===== src/rtl/vga_fb_scanout.sv =====
// VGA 640x480@60 scan-out of the 256x240 PPU frame buffer, pixels doubled 2x2 and centred
// between side borders. Counters form stage 0; every output appears three cycles later.
module vga_fb_scanout #(
   parameter int           H_ACTIVE     = 640,
   parameter int           H_FP         = 16,
   parameter int           H_SYNC       = 96,
   parameter int           H_BP         = 48,
   parameter int           V_ACTIVE     = 480,
   parameter int           V_FP         = 10,
   parameter int           V_SYNC       = 2,
   parameter int           V_BP         = 33,
   parameter int           H_OFFSET     = 64,
   parameter logic [7:0]   BORDER_COLOR = 8'h00
) (
   input  logic         clk,
   input  logic         rst,
   input  logic         enable,
   output logic [8:0]   fb_addr_row,
   output logic [8:0]   fb_addr_col,
   output logic         fb_read_en,
   input  logic [7:0]   fb_data,
   output logic [7:0]   vga_pixel,
   output logic         vga_hsync,
   output logic         vga_vsync,
   output logic         vga_active,
   output logic         vblank,
   output logic         frame_done
);

   localparam int         H_TOTAL   = H_ACTIVE + H_FP + H_SYNC + H_BP;
   localparam int         V_TOTAL   = V_ACTIVE + V_FP + V_SYNC + V_BP;
   localparam logic [9:0] H_LAST    = 10'(H_TOTAL - 1);
   localparam logic [9:0] V_LAST    = 10'(V_TOTAL - 1);
   localparam logic [9:0] H_ACT     = 10'(H_ACTIVE);
   localparam logic [9:0] V_ACT     = 10'(V_ACTIVE);
   localparam logic [9:0] HS_FIRST  = 10'(H_ACTIVE + H_FP);
   localparam logic [9:0] HS_LAST   = 10'(H_ACTIVE + H_FP + H_SYNC - 1);
   localparam logic [9:0] VS_FIRST  = 10'(V_ACTIVE + V_FP);
   localparam logic [9:0] VS_LAST   = 10'(V_ACTIVE + V_FP + V_SYNC - 1);
   localparam logic [9:0] WIN_FIRST = 10'(H_OFFSET);
   localparam logic [9:0] WIN_LAST  = 10'(H_OFFSET + 511);

   // Status bits: {hsync, vsync, active, vblank, frame_done}; idle pattern doubles as reset value.
   localparam logic [4:0] STAT_IDLE = 5'b11010;

   typedef enum logic [1:0] {IDLE, RUN, DRAIN} state_t;

   state_t       state_reg, state_next;
   logic [9:0]   h_cnt_reg, h_cnt_next;
   logic [9:0]   v_cnt_reg, v_cnt_next;
   logic         end_of_frame;

   logic         s0_on;
   logic         s0_win;
   logic [9:0]   s0_col_off;
   logic [4:0]   s0_stat;

   logic         fb_read_en_reg;
   logic [8:0]   fb_addr_row_reg;
   logic [8:0]   fb_addr_col_reg;
   logic         win2_reg;
   logic [7:0]   pixel_reg;
   logic [4:0]   stat_reg [0:2];

   assign end_of_frame = (h_cnt_reg == H_LAST) && (v_cnt_reg == V_LAST);

   always_comb begin
      state_next = state_reg;
      h_cnt_next = h_cnt_reg;
      v_cnt_next = v_cnt_reg;
      case (state_reg)
         IDLE: begin
            h_cnt_next = '0;
            v_cnt_next = '0;
            if (enable) state_next = RUN;
         end
         RUN, DRAIN: begin
            if (h_cnt_reg == H_LAST) begin
               h_cnt_next = '0;
               v_cnt_next = (v_cnt_reg == V_LAST) ? 10'd0 : v_cnt_reg + 10'd1;
            end else begin
               h_cnt_next = h_cnt_reg + 10'd1;
            end
            // Leaving or re-entering DRAIN only changes where the frame may end, never the count.
            if (state_reg == RUN) begin
               if (!enable) state_next = end_of_frame ? IDLE : DRAIN;
            end else begin
               if (enable)            state_next = RUN;
               else if (end_of_frame) state_next = IDLE;
            end
         end
         default: begin
            state_next = IDLE;
            h_cnt_next = '0;
            v_cnt_next = '0;
         end
      endcase
   end

   always_comb begin
      s0_on      = (state_reg != IDLE);
      s0_win     = s0_on && (v_cnt_reg < V_ACT) &&
                   (h_cnt_reg >= WIN_FIRST) && (h_cnt_reg <= WIN_LAST);
      s0_col_off = h_cnt_reg - WIN_FIRST;
      s0_stat    = {~(s0_on && (h_cnt_reg >= HS_FIRST) && (h_cnt_reg <= HS_LAST)),
                    ~(s0_on && (v_cnt_reg >= VS_FIRST) && (v_cnt_reg <= VS_LAST)),
                    s0_on && (h_cnt_reg < H_ACT) && (v_cnt_reg < V_ACT),
                    ~s0_on || (v_cnt_reg >= V_ACT),
                    s0_on && end_of_frame};
   end

   always_ff @(posedge clk) begin
      if (rst) begin
         state_reg       <= IDLE;
         h_cnt_reg       <= '0;
         v_cnt_reg       <= '0;
         fb_read_en_reg  <= 1'b0;
         fb_addr_row_reg <= '0;
         fb_addr_col_reg <= '0;
         win2_reg        <= 1'b0;
         pixel_reg       <= BORDER_COLOR;
         for (int i = 0; i < 3; i++) stat_reg[i] <= STAT_IDLE;
      end else begin
         state_reg      <= state_next;
         h_cnt_reg      <= h_cnt_next;
         v_cnt_reg      <= v_cnt_next;
         fb_read_en_reg <= s0_win;
         // Halving row and column makes every frame buffer pixel cover a 2x2 VGA block.
         if (s0_win) begin
            fb_addr_row_reg <= v_cnt_reg[9:1];
            fb_addr_col_reg <= s0_col_off[9:1];
         end
         win2_reg  <= fb_read_en_reg;
         pixel_reg <= win2_reg ? fb_data : BORDER_COLOR;
         stat_reg[0] <= s0_stat;
         for (int i = 1; i < 3; i++) stat_reg[i] <= stat_reg[i-1];
      end
   end

   assign fb_read_en  = fb_read_en_reg;
   assign fb_addr_row = fb_addr_row_reg;
   assign fb_addr_col = fb_addr_col_reg;
   assign vga_pixel   = pixel_reg;
   assign vga_hsync   = stat_reg[2][4];
   assign vga_vsync   = stat_reg[2][3];
   assign vga_active  = stat_reg[2][2];
   assign vblank      = stat_reg[2][1];
   assign frame_done  = stat_reg[2][0];

endmodule

===== config.mk =====
export PLATFORM = asap7
export DESIGN_NAME = vga_fb_scanout
export DESIGN_NICKNAME = d
export VERILOG_FILES = /design/src/rtl/vga_fb_scanout.sv
export SDC_FILE = /design/constraint.sdc
export NUM_CORES = 1
export LEC_CHECK = 0
export ABC_AREA = 1
export BUFFER_PORTS_ARGS = -buffer_cell BUFx3_ASAP7_75t_R
export CAP_MARGIN = 25
export CORE_AREA = 1.2 1.2 20 10.9
export CORNER = BC
export CTS_BUF_LIST = BUFx4_ASAP7_75t_R BUFx8_ASAP7_75t_R
export DETAILED_ROUTE_END_ITERATION = 10
export DIE_AREA = 0 0 21.2 12.1
export PLACE_DENSITY = 0.49
export SETUP_SLACK_MARGIN = 10.0
export SLEW_MARGIN = 0
export SYNTH_ARGS = -nofsm -noshare
export SYNTH_HDL_FRONTEND = slang
export SYNTH_SLANG_ARGS = --single-unit

===== constraint.sdc =====
# times in ps, capacitances in fF
create_clock -name clk -period 480 [get_ports clk]
set_input_delay 24 -clock clk [delete_from_list [all_inputs] [get_ports clk]]
set_output_delay 24 -clock clk [all_outputs]
set_load 10 [all_outputs]

==> results of run 1 <==
worst max-delay path, delay by kind of cell, from the launching register on:
| kind | cells | cell delay (ps) |
|---|---|---|
| AND/OR/NAND/NOR | 5 | 114 |
| flip-flops | 1 | 62 |
| XOR/XNOR | 1 | 27 |
metal layers:
layer	up-vias	global-route usage (%)	share of wire, %
M1	1128	-	-
M6	0	0	0
M3	90	5.53	36
M4	24	1.89	6.3
M2	1337	10.3	55
M5	0	0.969	2.4
M7	-	0	0
area by class of cell:
| cell class | instances | area, um2 | share of cell area (%) |
|---|---|---|---|
| multi-input cells | 196 | 20.6 | 40.4 |
| clock inverters | 6 | 0.510 | 1.00 |
| well taps | 70 | 2.04 | 4.01 |
| flip-flops and latches | 65 | 19.0 | 37.2 |
| repair buffers | 63 | 5.21 | 10.2 |
| clock buffers | 10 | 1.09 | 2.15 |
| inverters | 57 | 2.55 | 5.01 |
power groups by stage:
stage	combinational [W]	clock, W	sequential [W]
2_1_floorplan	0.0000123	0	0.000213
3_3_place_gp	0.0000155	0	0.000213
3_5_place_dp	0.0000156	0	0.000213
5_1_grt	0.0000205	0.000154	0.000205
4_1_cts	0.0000194	0.000147	0.000205
6_report	0.0000194	0.000144	0.000205
path summary, 6_finish.rpt:
check	start	to	slack, ps	depth (start not counted)
setup / recovery	h_cnt_reg[6]	fb_addr_col[0]	260	6
hold / removal	enable	state_reg[1]	6	4
setup reg to reg	h_cnt_reg[6]	fb_addr_col[0]	260	6
hold reg to reg	stat_reg[0][4]	stat_reg[0][9]	29	1
layout by cell type, fill, tap and decap left out:
master,count
INVx4,2
AND3x1,15
OR4x1,1
XNOR2x2,1
INVx1,54
AOI211x1,1
NAND2x2,5
AND2x4,1
BUFx2,21
NAND3x1,7
INVx2,3
BUFx4,9
OAI21x1,23
NOR3x1,7
XOR2x2,8
OR5x1,1
AO21x1,4
BUFx3,42
AND2x2,20
OR2x2,1
NOR2x2,5
BUFx8,1
AND4x1,2
NOR2x1,52
INVx5,2
DFFHQNx1,65
AOI21x1,8
OA21x2,2
INVx3,2
NAND2x1,30
OR3x1,1
OA211x2,1
cells by family after synthesis:
group | after synthesis | share of synthesized area, %
buf+inv | 70 | 9.18
xor+xnor | 9 | 3.32
simple gates | 148 | 33.7
flops | 65 | 43.5
compound gates | 39 | 10.2
stage by stage:
| stage | hold slack [ps] | cells | area [um2] | total power [W] | util, % |
|---|---|---|---|---|---|
| after floorplan | 20.4 | 331 | 43.5 | 0.000225 | - |
| after global placement | 30.6 | 430 | 47.8 | 0.000229 | 27.0 |
| after detailed placement | 30.6 | 430 | 47.8 | 0.000229 | 27.0 |
| after CTS | 4.49 | 467 | 50.9 | 0.000372 | 28.8 |
| after global routing | 4.74 | 467 | 50.9 | 0.000379 | 28.8 |
| final | 6.32 | 467 | 50.9 | 0.000369 | 28.8 |
==> flow_summary.json, run 1 <==
{
  "yosys.cell_types.count": 30,
  "gp_congestion": 0.534,
  "skew_ps": 3.19,
  "syn_area_um2": 43.5,
  "max_slew_margin_pct": 62.8,
  "grt_max_degree": 37,
  "m3_wirelength_um": 270,
  "initial_utilization_pct": 24.6,
  "clockPowerShare_pct": 39.1,
  "core_area_um2": 177,
  "cts_resized": 0,
  "synth.most_common_cell": "DFFHQNx1",
  "cpMaxStageDelayCell": "DFFHQNx1",
  "hold_class": "primary input to register",
  "cts_root_buffer": "BUFx4",
  "ys.flop_type": "DFFHQNx1",
  "grt_pass1_vias": 2505,
  "clk_pin_slew_ps": 17,
  "cp.arrival_ps": 258,
  "rows": 35,
  "grt_pass1_wl_mm": 1.24,
  "tightest_slew_ps": 119,
  "pin_count": 43,
  "yosys-top-cells-count": "65 x DFFHQNx1, 54 x INVx1, 52 x NOR2x1",
  "wl_m4_um": 47,
  "leakagePower_nw": 30.9,
  "crit_chain": "NAND2x2, NOR2x1, XOR2x2, NAND2x2, AND2x2, NOR2x1",
  "cts_buffers": 9,
  "synth_fp_nets": 342,
  "wire_per_inst_um": 1.59,
  "drc_errors": 0,
  "yosysTopAreaCellShare_pct": 43.5,
  "ys_ff_latch": 65,
  "num-fill-cells": 816,
  "netlist_instances": 331,
  "antenna_cells": 0,
  "min_period_over_period_pct": 45.9,
  "crit_required_ps": 518,
  "cp-end-kind": "register",
  "routed_wirelength_um": 744,
  "fmax_mhz": 4540,
  "grt_remaining_overflow": 0,
  "p_comb_share_pct": 5.3,
  "period_needed_ps": 220,
  "p_sw_w": 0.0000942,
  "cts_buffer_depth": 2,
  "powerDensity_mw_per_mm2": 7250,
  "cpPeakStageDelay_ps": 62,
  "largest_register_ffs": 15,
  "power_frac_seq_pct": 55.6,
  "dieHeight_um": 12.1,
  "outcome": "finished, final reports clean",
  "dp_hpwl_um": 571,
  "crit_fanout": 35,
  "vias": 2579,
  "htree_levels": 3,
  "rsz0062_at_grt": "no",
  "cap_violations": 0,
  "yosys_warnings": 2,
  "chipWidth_um": 21.2,
  "peakVddDrop_uv": 1550,
  "setup_viol": 0,
  "path_class": "register to register",
  "yosys-top-cells-area": "DFFHQNx1 44%, NOR2x1 10%, OAI21x1 6.2%, NAND2x1 6.0%, INVx1 5.4%",
  "cts.sinks": 65,
  "setup_tns_ps": 0,
  "async_flop_share_pct": 0,
  "p_int_w": 0.000275,
  "cts_hold_buf": 21,
  "syn2layout_area_growth_pct": 17.0,
  "portBuffers": 42,
  "swShare_pct": 25.5,
  "fin_ws_ps": 260,
  "synth_top_area_cell": "DFFHQNx1",
  "tritoncts": "done",
  "die_area_um2": 257,
  "wl_m2_um": 408,
  "ant_nets": 0,
  "hold_viol": 0,
  "finalNetCount": 403,
  "drt_iter0_drc": 30,
  "worstSetupStartpointType": "register",
  "dr.pass1.iters": 3,
  "slew_viol_final": 0,
  "clock_latency_ps": 47,
  "drive_above_1_share_pct": 31.7,
  "gr-usage-all-layers_pct": 3.78,
  "synth_seq_area_share_pct": 43.5,
  "place_ws_ps": 259,
  "cts_setup_buffers": 0,
  "vias_per_cell": 5.52,
  "avgSynthCellArea_um2": 0.132
}
Note: power is estimated with default switching activity, not from simulation.
==> run 2: changes to the inputs <==
--- a/config.mk
+++ b/config.mk
@@ -13,7 +13,7 @@
 export CTS_BUF_LIST = BUFx4_ASAP7_75t_R BUFx8_ASAP7_75t_R
 export DETAILED_ROUTE_END_ITERATION = 10
 export DIE_AREA = 0 0 21.2 12.1
-export PLACE_DENSITY = 0.49
+export PLACE_DENSITY = 0.5
 export SETUP_SLACK_MARGIN = 10.0
 export SLEW_MARGIN = 0
 export SYNTH_ARGS = -nofsm -noshare
==> constraint.sdc (replaced) <==
# times in ps, capacitances in fF
create_clock -name clk -period 190 [get_ports clk]
set_input_delay 9.5 -clock clk [delete_from_list [all_inputs] [get_ports clk]]
set_output_delay 9.5 -clock clk [all_outputs]
set_load 10 [all_outputs]
==> run 2 against run 1 <==
  * Clock power rose to 2.5 times the previous value
  * Total power rose to 2.5 times the previous value
  * Critical path type unchanged
  * Worst setup slack worse by 250 ps
  * Hold slack worse by 5.0 ps
  * Final area up 6.5%
  * Register-to-register slack worse by 250 ps
  * Global-route usage up 0.16 points
  * Cell count up 7.5%
  * Fmax up 25%
  * Utilization up 1.9 points
  * Clock-buffer cell count down 1
  * Non-clock buffer count up 35
  * Critical endpoint is now fb_addr_row[1]
==> flow_summary.json, run 2 (same netlist as run 1, synthesis figures left out) <==
{
  "outcome": "finished, final reports clean",
  "setup_viol": 0,
  "gr-usage-all-layers_pct": 3.94,
  "dp_hpwl_um": 599,
  "mostFrequentLayoutCells": "65 x BUFx3, 64 x DFFHQNx1, 54 x INVx1, 52 x NOR2x1",
  "r2r-end": "fb_addr_row[1]",
  "finalNetCount": 438,
  "grt_pass1_wl_mm": 1.29,
  "wire_per_inst_um": 1.57,
  "vias": 2776,
  "ant_nets": 0,
  "hp-start": "rst",
  "total_power_w": 0.000933,
  "htree_levels": 3,
  "portBuffers": 42,
  "cap_violations": 0,
  "setup_tns_ps": 0,
  "dieHeight_um": 12.1,
  "crit_required_ps": 229,
  "core_area_um2": 177,
  "hold_viol": 0,
  "slew_viol_final": 0,
  "rows": 35,
  "tightest_slew_ps": 59.1,
  "rsz0062_at_grt": "yes",
  "cts.sinks": 65,
  "antenna_cells": 0,
  "die_area_um2": 257,
  "clk_pin_slew_ps": 19,
  "fmax_mhz": 5700,
  "worstSetupStartpointType": "register",
  "cts_buffer_depth": 2,
  "powerDensity_mw_per_mm2": 17200,
  "timing.rr.start": "h_cnt_reg[8]",
  "drt_iter0_drc": 51,
  "cts_buffers": 9,
  "stdcell_count": 502,
  "fin_ws_ps": 14.5,
  "period_needed_ps": 176,
  "dr.pass1.iters": 2,
  "leakagePower_nw": 35.5,
  "largest_register_ffs": 15,
  "min_path_cells": 4,
  "rrSetupSlack_ps": 14,
  "min_to": "win2_reg",
  "routed_wirelength_um": 788,
  "final_util_pct": 30.6,
  "initial_utilization_pct": 24.6,
  "path_class": "register to register",
  "hold_class": "primary input to register",
  "pin_count": 43,
  "cp-end-kind": "register",
  "place_ws_ps": 7.46,
  "max_slew_margin_pct": 81.5,
  "r2r_cells": 7,
  "cp.arrival_ps": 215,
  "tritoncts": "done",
  "gp_congestion": 0.539,
  "skew_ps": 3.52,
  "grt_pass1_vias": 2641,
  "syn2layout_area_growth_pct": 24.6,
  "peakVddDrop_uv": 5270,
  "crit_fanout": 17,
  "drive_above_1_share_pct": 37.5,
  "min_period_over_period_pct": 92.4,
  "drc_errors": 0,
  "grt_remaining_overflow": 0,
  "final_common_cell": "BUFx3",
  "vias_per_cell": 5.53,
  "chipWidth_um": 21.2,
  "clock_latency_ps": 48,
  "place_inst": 450,
  "grt_max_degree": 36,
  "cts_root_buffer": "BUFx4"
}
==> run 2: changes by cell type in the layout (fill, tap and decap cells not counted), sizes merged <==
cell     before  now
BUF          73  107
CKINVDC       0    1
==> run 2: stage by stage <==
step           hold slack (ps)  instance area, um2
3_5_place_dp              19.0                49.7
3_3_place_gp              18.7                49.7
2_1_floorplan             5.90                43.5
6_report                  1.29                54.2
5_1_grt                  0.831                54.2
4_1_cts                  0.190                54.0
==> run 2: how the worst max path moves through the flow <==
stage | startpoint | to | depth (start not counted) | slack (ps)
5_1_grt | h_cnt_reg[8] | fb_addr_row[3] | 7 | 10
3_3_place_gp | h_cnt_reg[0] | v_cnt_reg[8] | 7 | 11
2_1_floorplan | h_cnt_reg[0] | v_cnt_reg[9] | 7 | 15
4_1_cts | h_cnt_reg[8] | fb_addr_row[1] | 7 | 13
6_report | h_cnt_reg[8] | fb_addr_row[1] | 7 | 14
3_5_place_dp | h_cnt_reg[0] | v_cnt_reg[8] | 7 | 7
==> run 2: repair_timing <==
| item | 4_1_cts | 5_1_grt |
|---|---|---|
| setup endpoints to repair | 6 | 14 |
| hold buffers | 30 | 0 |
| resized for setup | 0 | 1 |
| endpoints found under the hold margin | 16 | 0 |
| pin swaps | 1 | 2 |
| setup buffers | 3 | 3 |
==> run 2: where the power goes <==
group / internal (W) / switching, W / leakage (nW) / total [W]
Clock: 0.000139 / 0.000225 / 1.19 / 0.000364
Sequential: 0.000516 / 0.00000194 / 10.4 / 0.000518
Combinational: 0.0000228 / 0.0000275 / 23.9 / 0.0000503
==> run 2: worst max-delay path, stage by stage, from the launching register on <==
cell and delay [ps]:
DFFHQNx2 52, INVx2 12, NOR2x1 10, XOR2x2 27, NAND2x2 13, BUFx6f 22, AND2x2 20, NOR2x1 7
==> run 2: final cells by class <==
| class | instances | area, um2 |
|---|---|---|
| multi-input cells | 196 | 20.6 |
| clock inverters | 7 | 0.860 |
| flip-flops and latches | 65 | 19.0 |
| clock buffers | 9 | 0.919 |
| fillers | 794 | 123 |
| well taps | 70 | 2.04 |
| repair buffers | 98 | 8.31 |
| inverters | 57 | 2.55 |
==> run 2: layer usage <==
layer | track usage [%] | vias to the layer above | routed length (um)
M7 | 0 | - | 0
M6 | 0 | 0 | 0
M5 | 0.985 | 0 | 18
M4 | 1.93 | 23 | 53
M3 | 6.09 | 109 | 300
M2 | 10.4 | 1446 | 415
M1 | - | 1198 | -
==> run 3: changes to the inputs <==
==> constraint.sdc (replaced) <==
# times in ps, capacitances in fF
create_clock -name clk -period 150 [get_ports clk]
set_input_delay 7.5 -clock clk [delete_from_list [all_inputs] [get_ports clk]]
set_output_delay 7.5 -clock clk [all_outputs]
set_load 10 [all_outputs]
==> run 3 against run 2 <==
  * The run now ends with negative setup slack unresolved
  * Non-clock buffer count is 35 higher
  * Via count rose by 3.6%
  * Worst setup slack lost 30 ps
  * Global-route usage rose by 0.31 points
  * Critical path depth unchanged
  * Hold slack better by 2.4 ps
  * Clock power up 27%
  * Die area unchanged
  * Clock-buffer cell count unchanged
  * Wire length up 8.0%
  * Sequential cell count stayed put
  * Largest cell class unchanged
  * Clock skew shrank 0.33 ps
==> flow_summary.json, run 3 (same netlist as run 1, synthesis figures left out) <==
{
  "stdcell_area_um2": 58.5,
  "core_area_um2": 177,
  "clk_pin_slew_ps": 19,
  "fin_ws_ps": -15.8,
  "cts_buffer_depth": 2,
  "drive_above_1_share_pct": 44.8,
  "cpPeakStageDelay_ps": 46,
  "rrSetupSlack_ps": -16,
  "fmax_mhz": 6030,
  "hp-start": "fb_data[7]",
  "grt_pass1_wl_mm": 1.40,
  "mostFrequentLayoutCells": "96 x BUFx3, 62 x DFFHQNx1, 52 x INVx1, 48 x NOR2x1, 30 x BUFx2",
  "path_buf_inv": 1,
  "syn2layout_area_growth_pct": 34.3,
  "dr.pass1.iters": 3,
  "cp.arrival_ps": 205,
  "routed_wirelength_um": 851,
  "rsz0062_at_grt": "yes",
  "setup_viol": 38,
  "gr-usage-all-layers_pct": 4.25,
  "r2r-end": "fb_addr_col[0]",
  "setup_tns_ps": -399,
  "largest_register_ffs": 15,
  "die_area_um2": 257,
  "m3_wirelength_um": 312,
  "min_path_cells": 5,
  "wire_per_inst_um": 1.58,
  "htree_levels": 3,
  "gp_congestion": 0.540,
  "whs_ps": 3.66,
  "cts_root_buffer": "BUFx4",
  "dp_hpwl_um": 658,
  "outcome": "finished with violations",
  "tritoncts": "done",
  "path_class": "register to register",
  "grt_remaining_overflow": 0,
  "min_to": "vga_pixel[7]",
  "period_needed_ps": 166,
  "grt_pass1_vias": 2788,
  "timing.rr.start": "h_cnt_reg[6]",
  "crit_fanout": 12,
  "hold_viol": 0,
  "powerDensity_mw_per_mm2": 20300,
  "rows": 35,
  "final_util_pct": 33.0,
  "initial_utilization_pct": 24.6,
  "min_period_over_period_pct": 111,
  "vias": 2875,
  "worstSetupStartpointType": "register",
  "vias_per_cell": 5.35,
  "tightest_slew_ps": 56.6,
  "place_area_um2": 53.5,
  "max_slew_margin_pct": 82.3,
  "cts_buffers": 9,
  "crit_chain": "NAND2x2, NOR2x1, XOR2x2, NAND2x2, BUFx6f, AND2x2, NOR2x1",
  "clock_latency_ps": 48,
  "wl_m2_um": 460,
  "drt_iter0_drc": 48,
  "place_inst": 484,
  "cap_violations": 0,
  "antenna_cells": 0,
  "pin_count": 43,
  "grt_max_degree": 18,
  "stdcell_count": 537,
  "r2r_cells": 7,
  "slew_viol_final": 0,
  "crit_required_ps": 189,
  "portBuffers": 42,
  "chipWidth_um": 21.2,
  "cp-end-kind": "register",
  "hold_class": "primary input to register",
  "dieHeight_um": 12.1,
  "cpMaxStageDelayCell": "DFFHQNx1",
  "critical-path-top-delay-family": "simple AND/OR/NAND/NOR gates",
  "final_common_cell": "BUFx3",
  "wl_m4_um": 60,
  "finalNetCount": 473,
  "drc_errors": 0,
  "num-fill-cells": 801,
  "ant_nets": 0,
  "cts.sinks": 65,
  "leakagePower_nw": 42.3,
  "violations": "negative setup slack",
  "peakVddDrop_uv": 5700,
  "skew_ps": 3.19
}
## run 3: changes by cell type in the layout (fill, tap and decap cells not counted), moves of 2 or more
cell and delta:
INVx1 -2, INVx2 +2, NOR2x2 +4, INVx6 +2, AND2x4 +10, BUFx3 +31
NAND2x1 -2, AND2x2 -10, DFFHQNx2 +2, BUFx6f +3, DFFHQNx1 -2, NAND2x2 +2
NOR2x1 -4
## run 3: stage by stage
step           worst slack (ps)  total power [W]
5_1_grt                   -22.6          0.00122
3_5_place_dp              -19.6         0.000737
2_1_floorplan             -22.7         0.000721
4_1_cts                   -15.1          0.00120
3_3_place_gp              -18.3         0.000737
6_report                  -15.8          0.00119
## run 3: worst max path at each step
stage	slack (ps)	cells after the start	from	to
2_1_floorplan	-23	7	h_cnt_reg[1]	state_reg[1]
3_3_place_gp	-18	8	h_cnt_reg[8]	v_cnt_reg[1]
3_5_place_dp	-20	8	h_cnt_reg[8]	v_cnt_reg[1]
4_1_cts	-15	7	h_cnt_reg[7]	fb_addr_col[3]
5_1_grt	-23	7	h_cnt_reg[7]	fb_addr_col[2]
6_report	-16	7	h_cnt_reg[6]	fb_addr_col[0]
## run 3: report_power, final
group | total [W] | internal [W] | switching, W
Sequential | 0.000656 | 0.000654 | 0.00000233
Clock | 0.000463 | 0.000177 | 0.000286
Combinational | 0.0000688 | 0.0000330 | 0.0000358
Total | 0.00119 | 0.000864 | 0.000324
## run 3: layer usage
| metal | up-vias | global-route usage [%] | share of wire (%) |
|---|---|---|---|
| M7 | - | 0 | 0 |
| M6 | 0 | 0 | 0 |
| M5 | 0 | 0.922 | 2.1 |
| M4 | 24 | 2.09 | 7.1 |
| M3 | 87 | 6.29 | 37 |
| M2 | 1497 | 11.7 | 54 |
| M1 | 1267 | - | - |
## run 3: repair_timing
action                                  CTS  global route
resized for setup                         9             1
setup buffers                             6             2
endpoints found under the setup margin   42            42
pin swaps                                19            14
hold endpoints to repair                 26             0
hold buffers                             30             0
## run 3: final cells by class
| class | instances | area (um2) | area share (%) |
|---|---|---|---|
| Timing Repair Buffer | 133 | 11.6 | 19.8 |
| Sequential cell | 65 | 19.0 | 32.5 |
| Clock buffer | 9 | 0.919 | 1.57 |
| Multi-Input combinational cell | 196 | 21.7 | 37.1 |
| Tap cell | 70 | 2.04 | 3.49 |
| Inverter | 57 | 2.58 | 4.42 |
| Clock inverter | 7 | 0.671 | 1.15 |
## run 3: worst min-delay path, cell delays in order
cell and delay (ps):
BUFx2 11, BUFx3 11, BUFx2 12, AND3x1 11
BUFx2 12
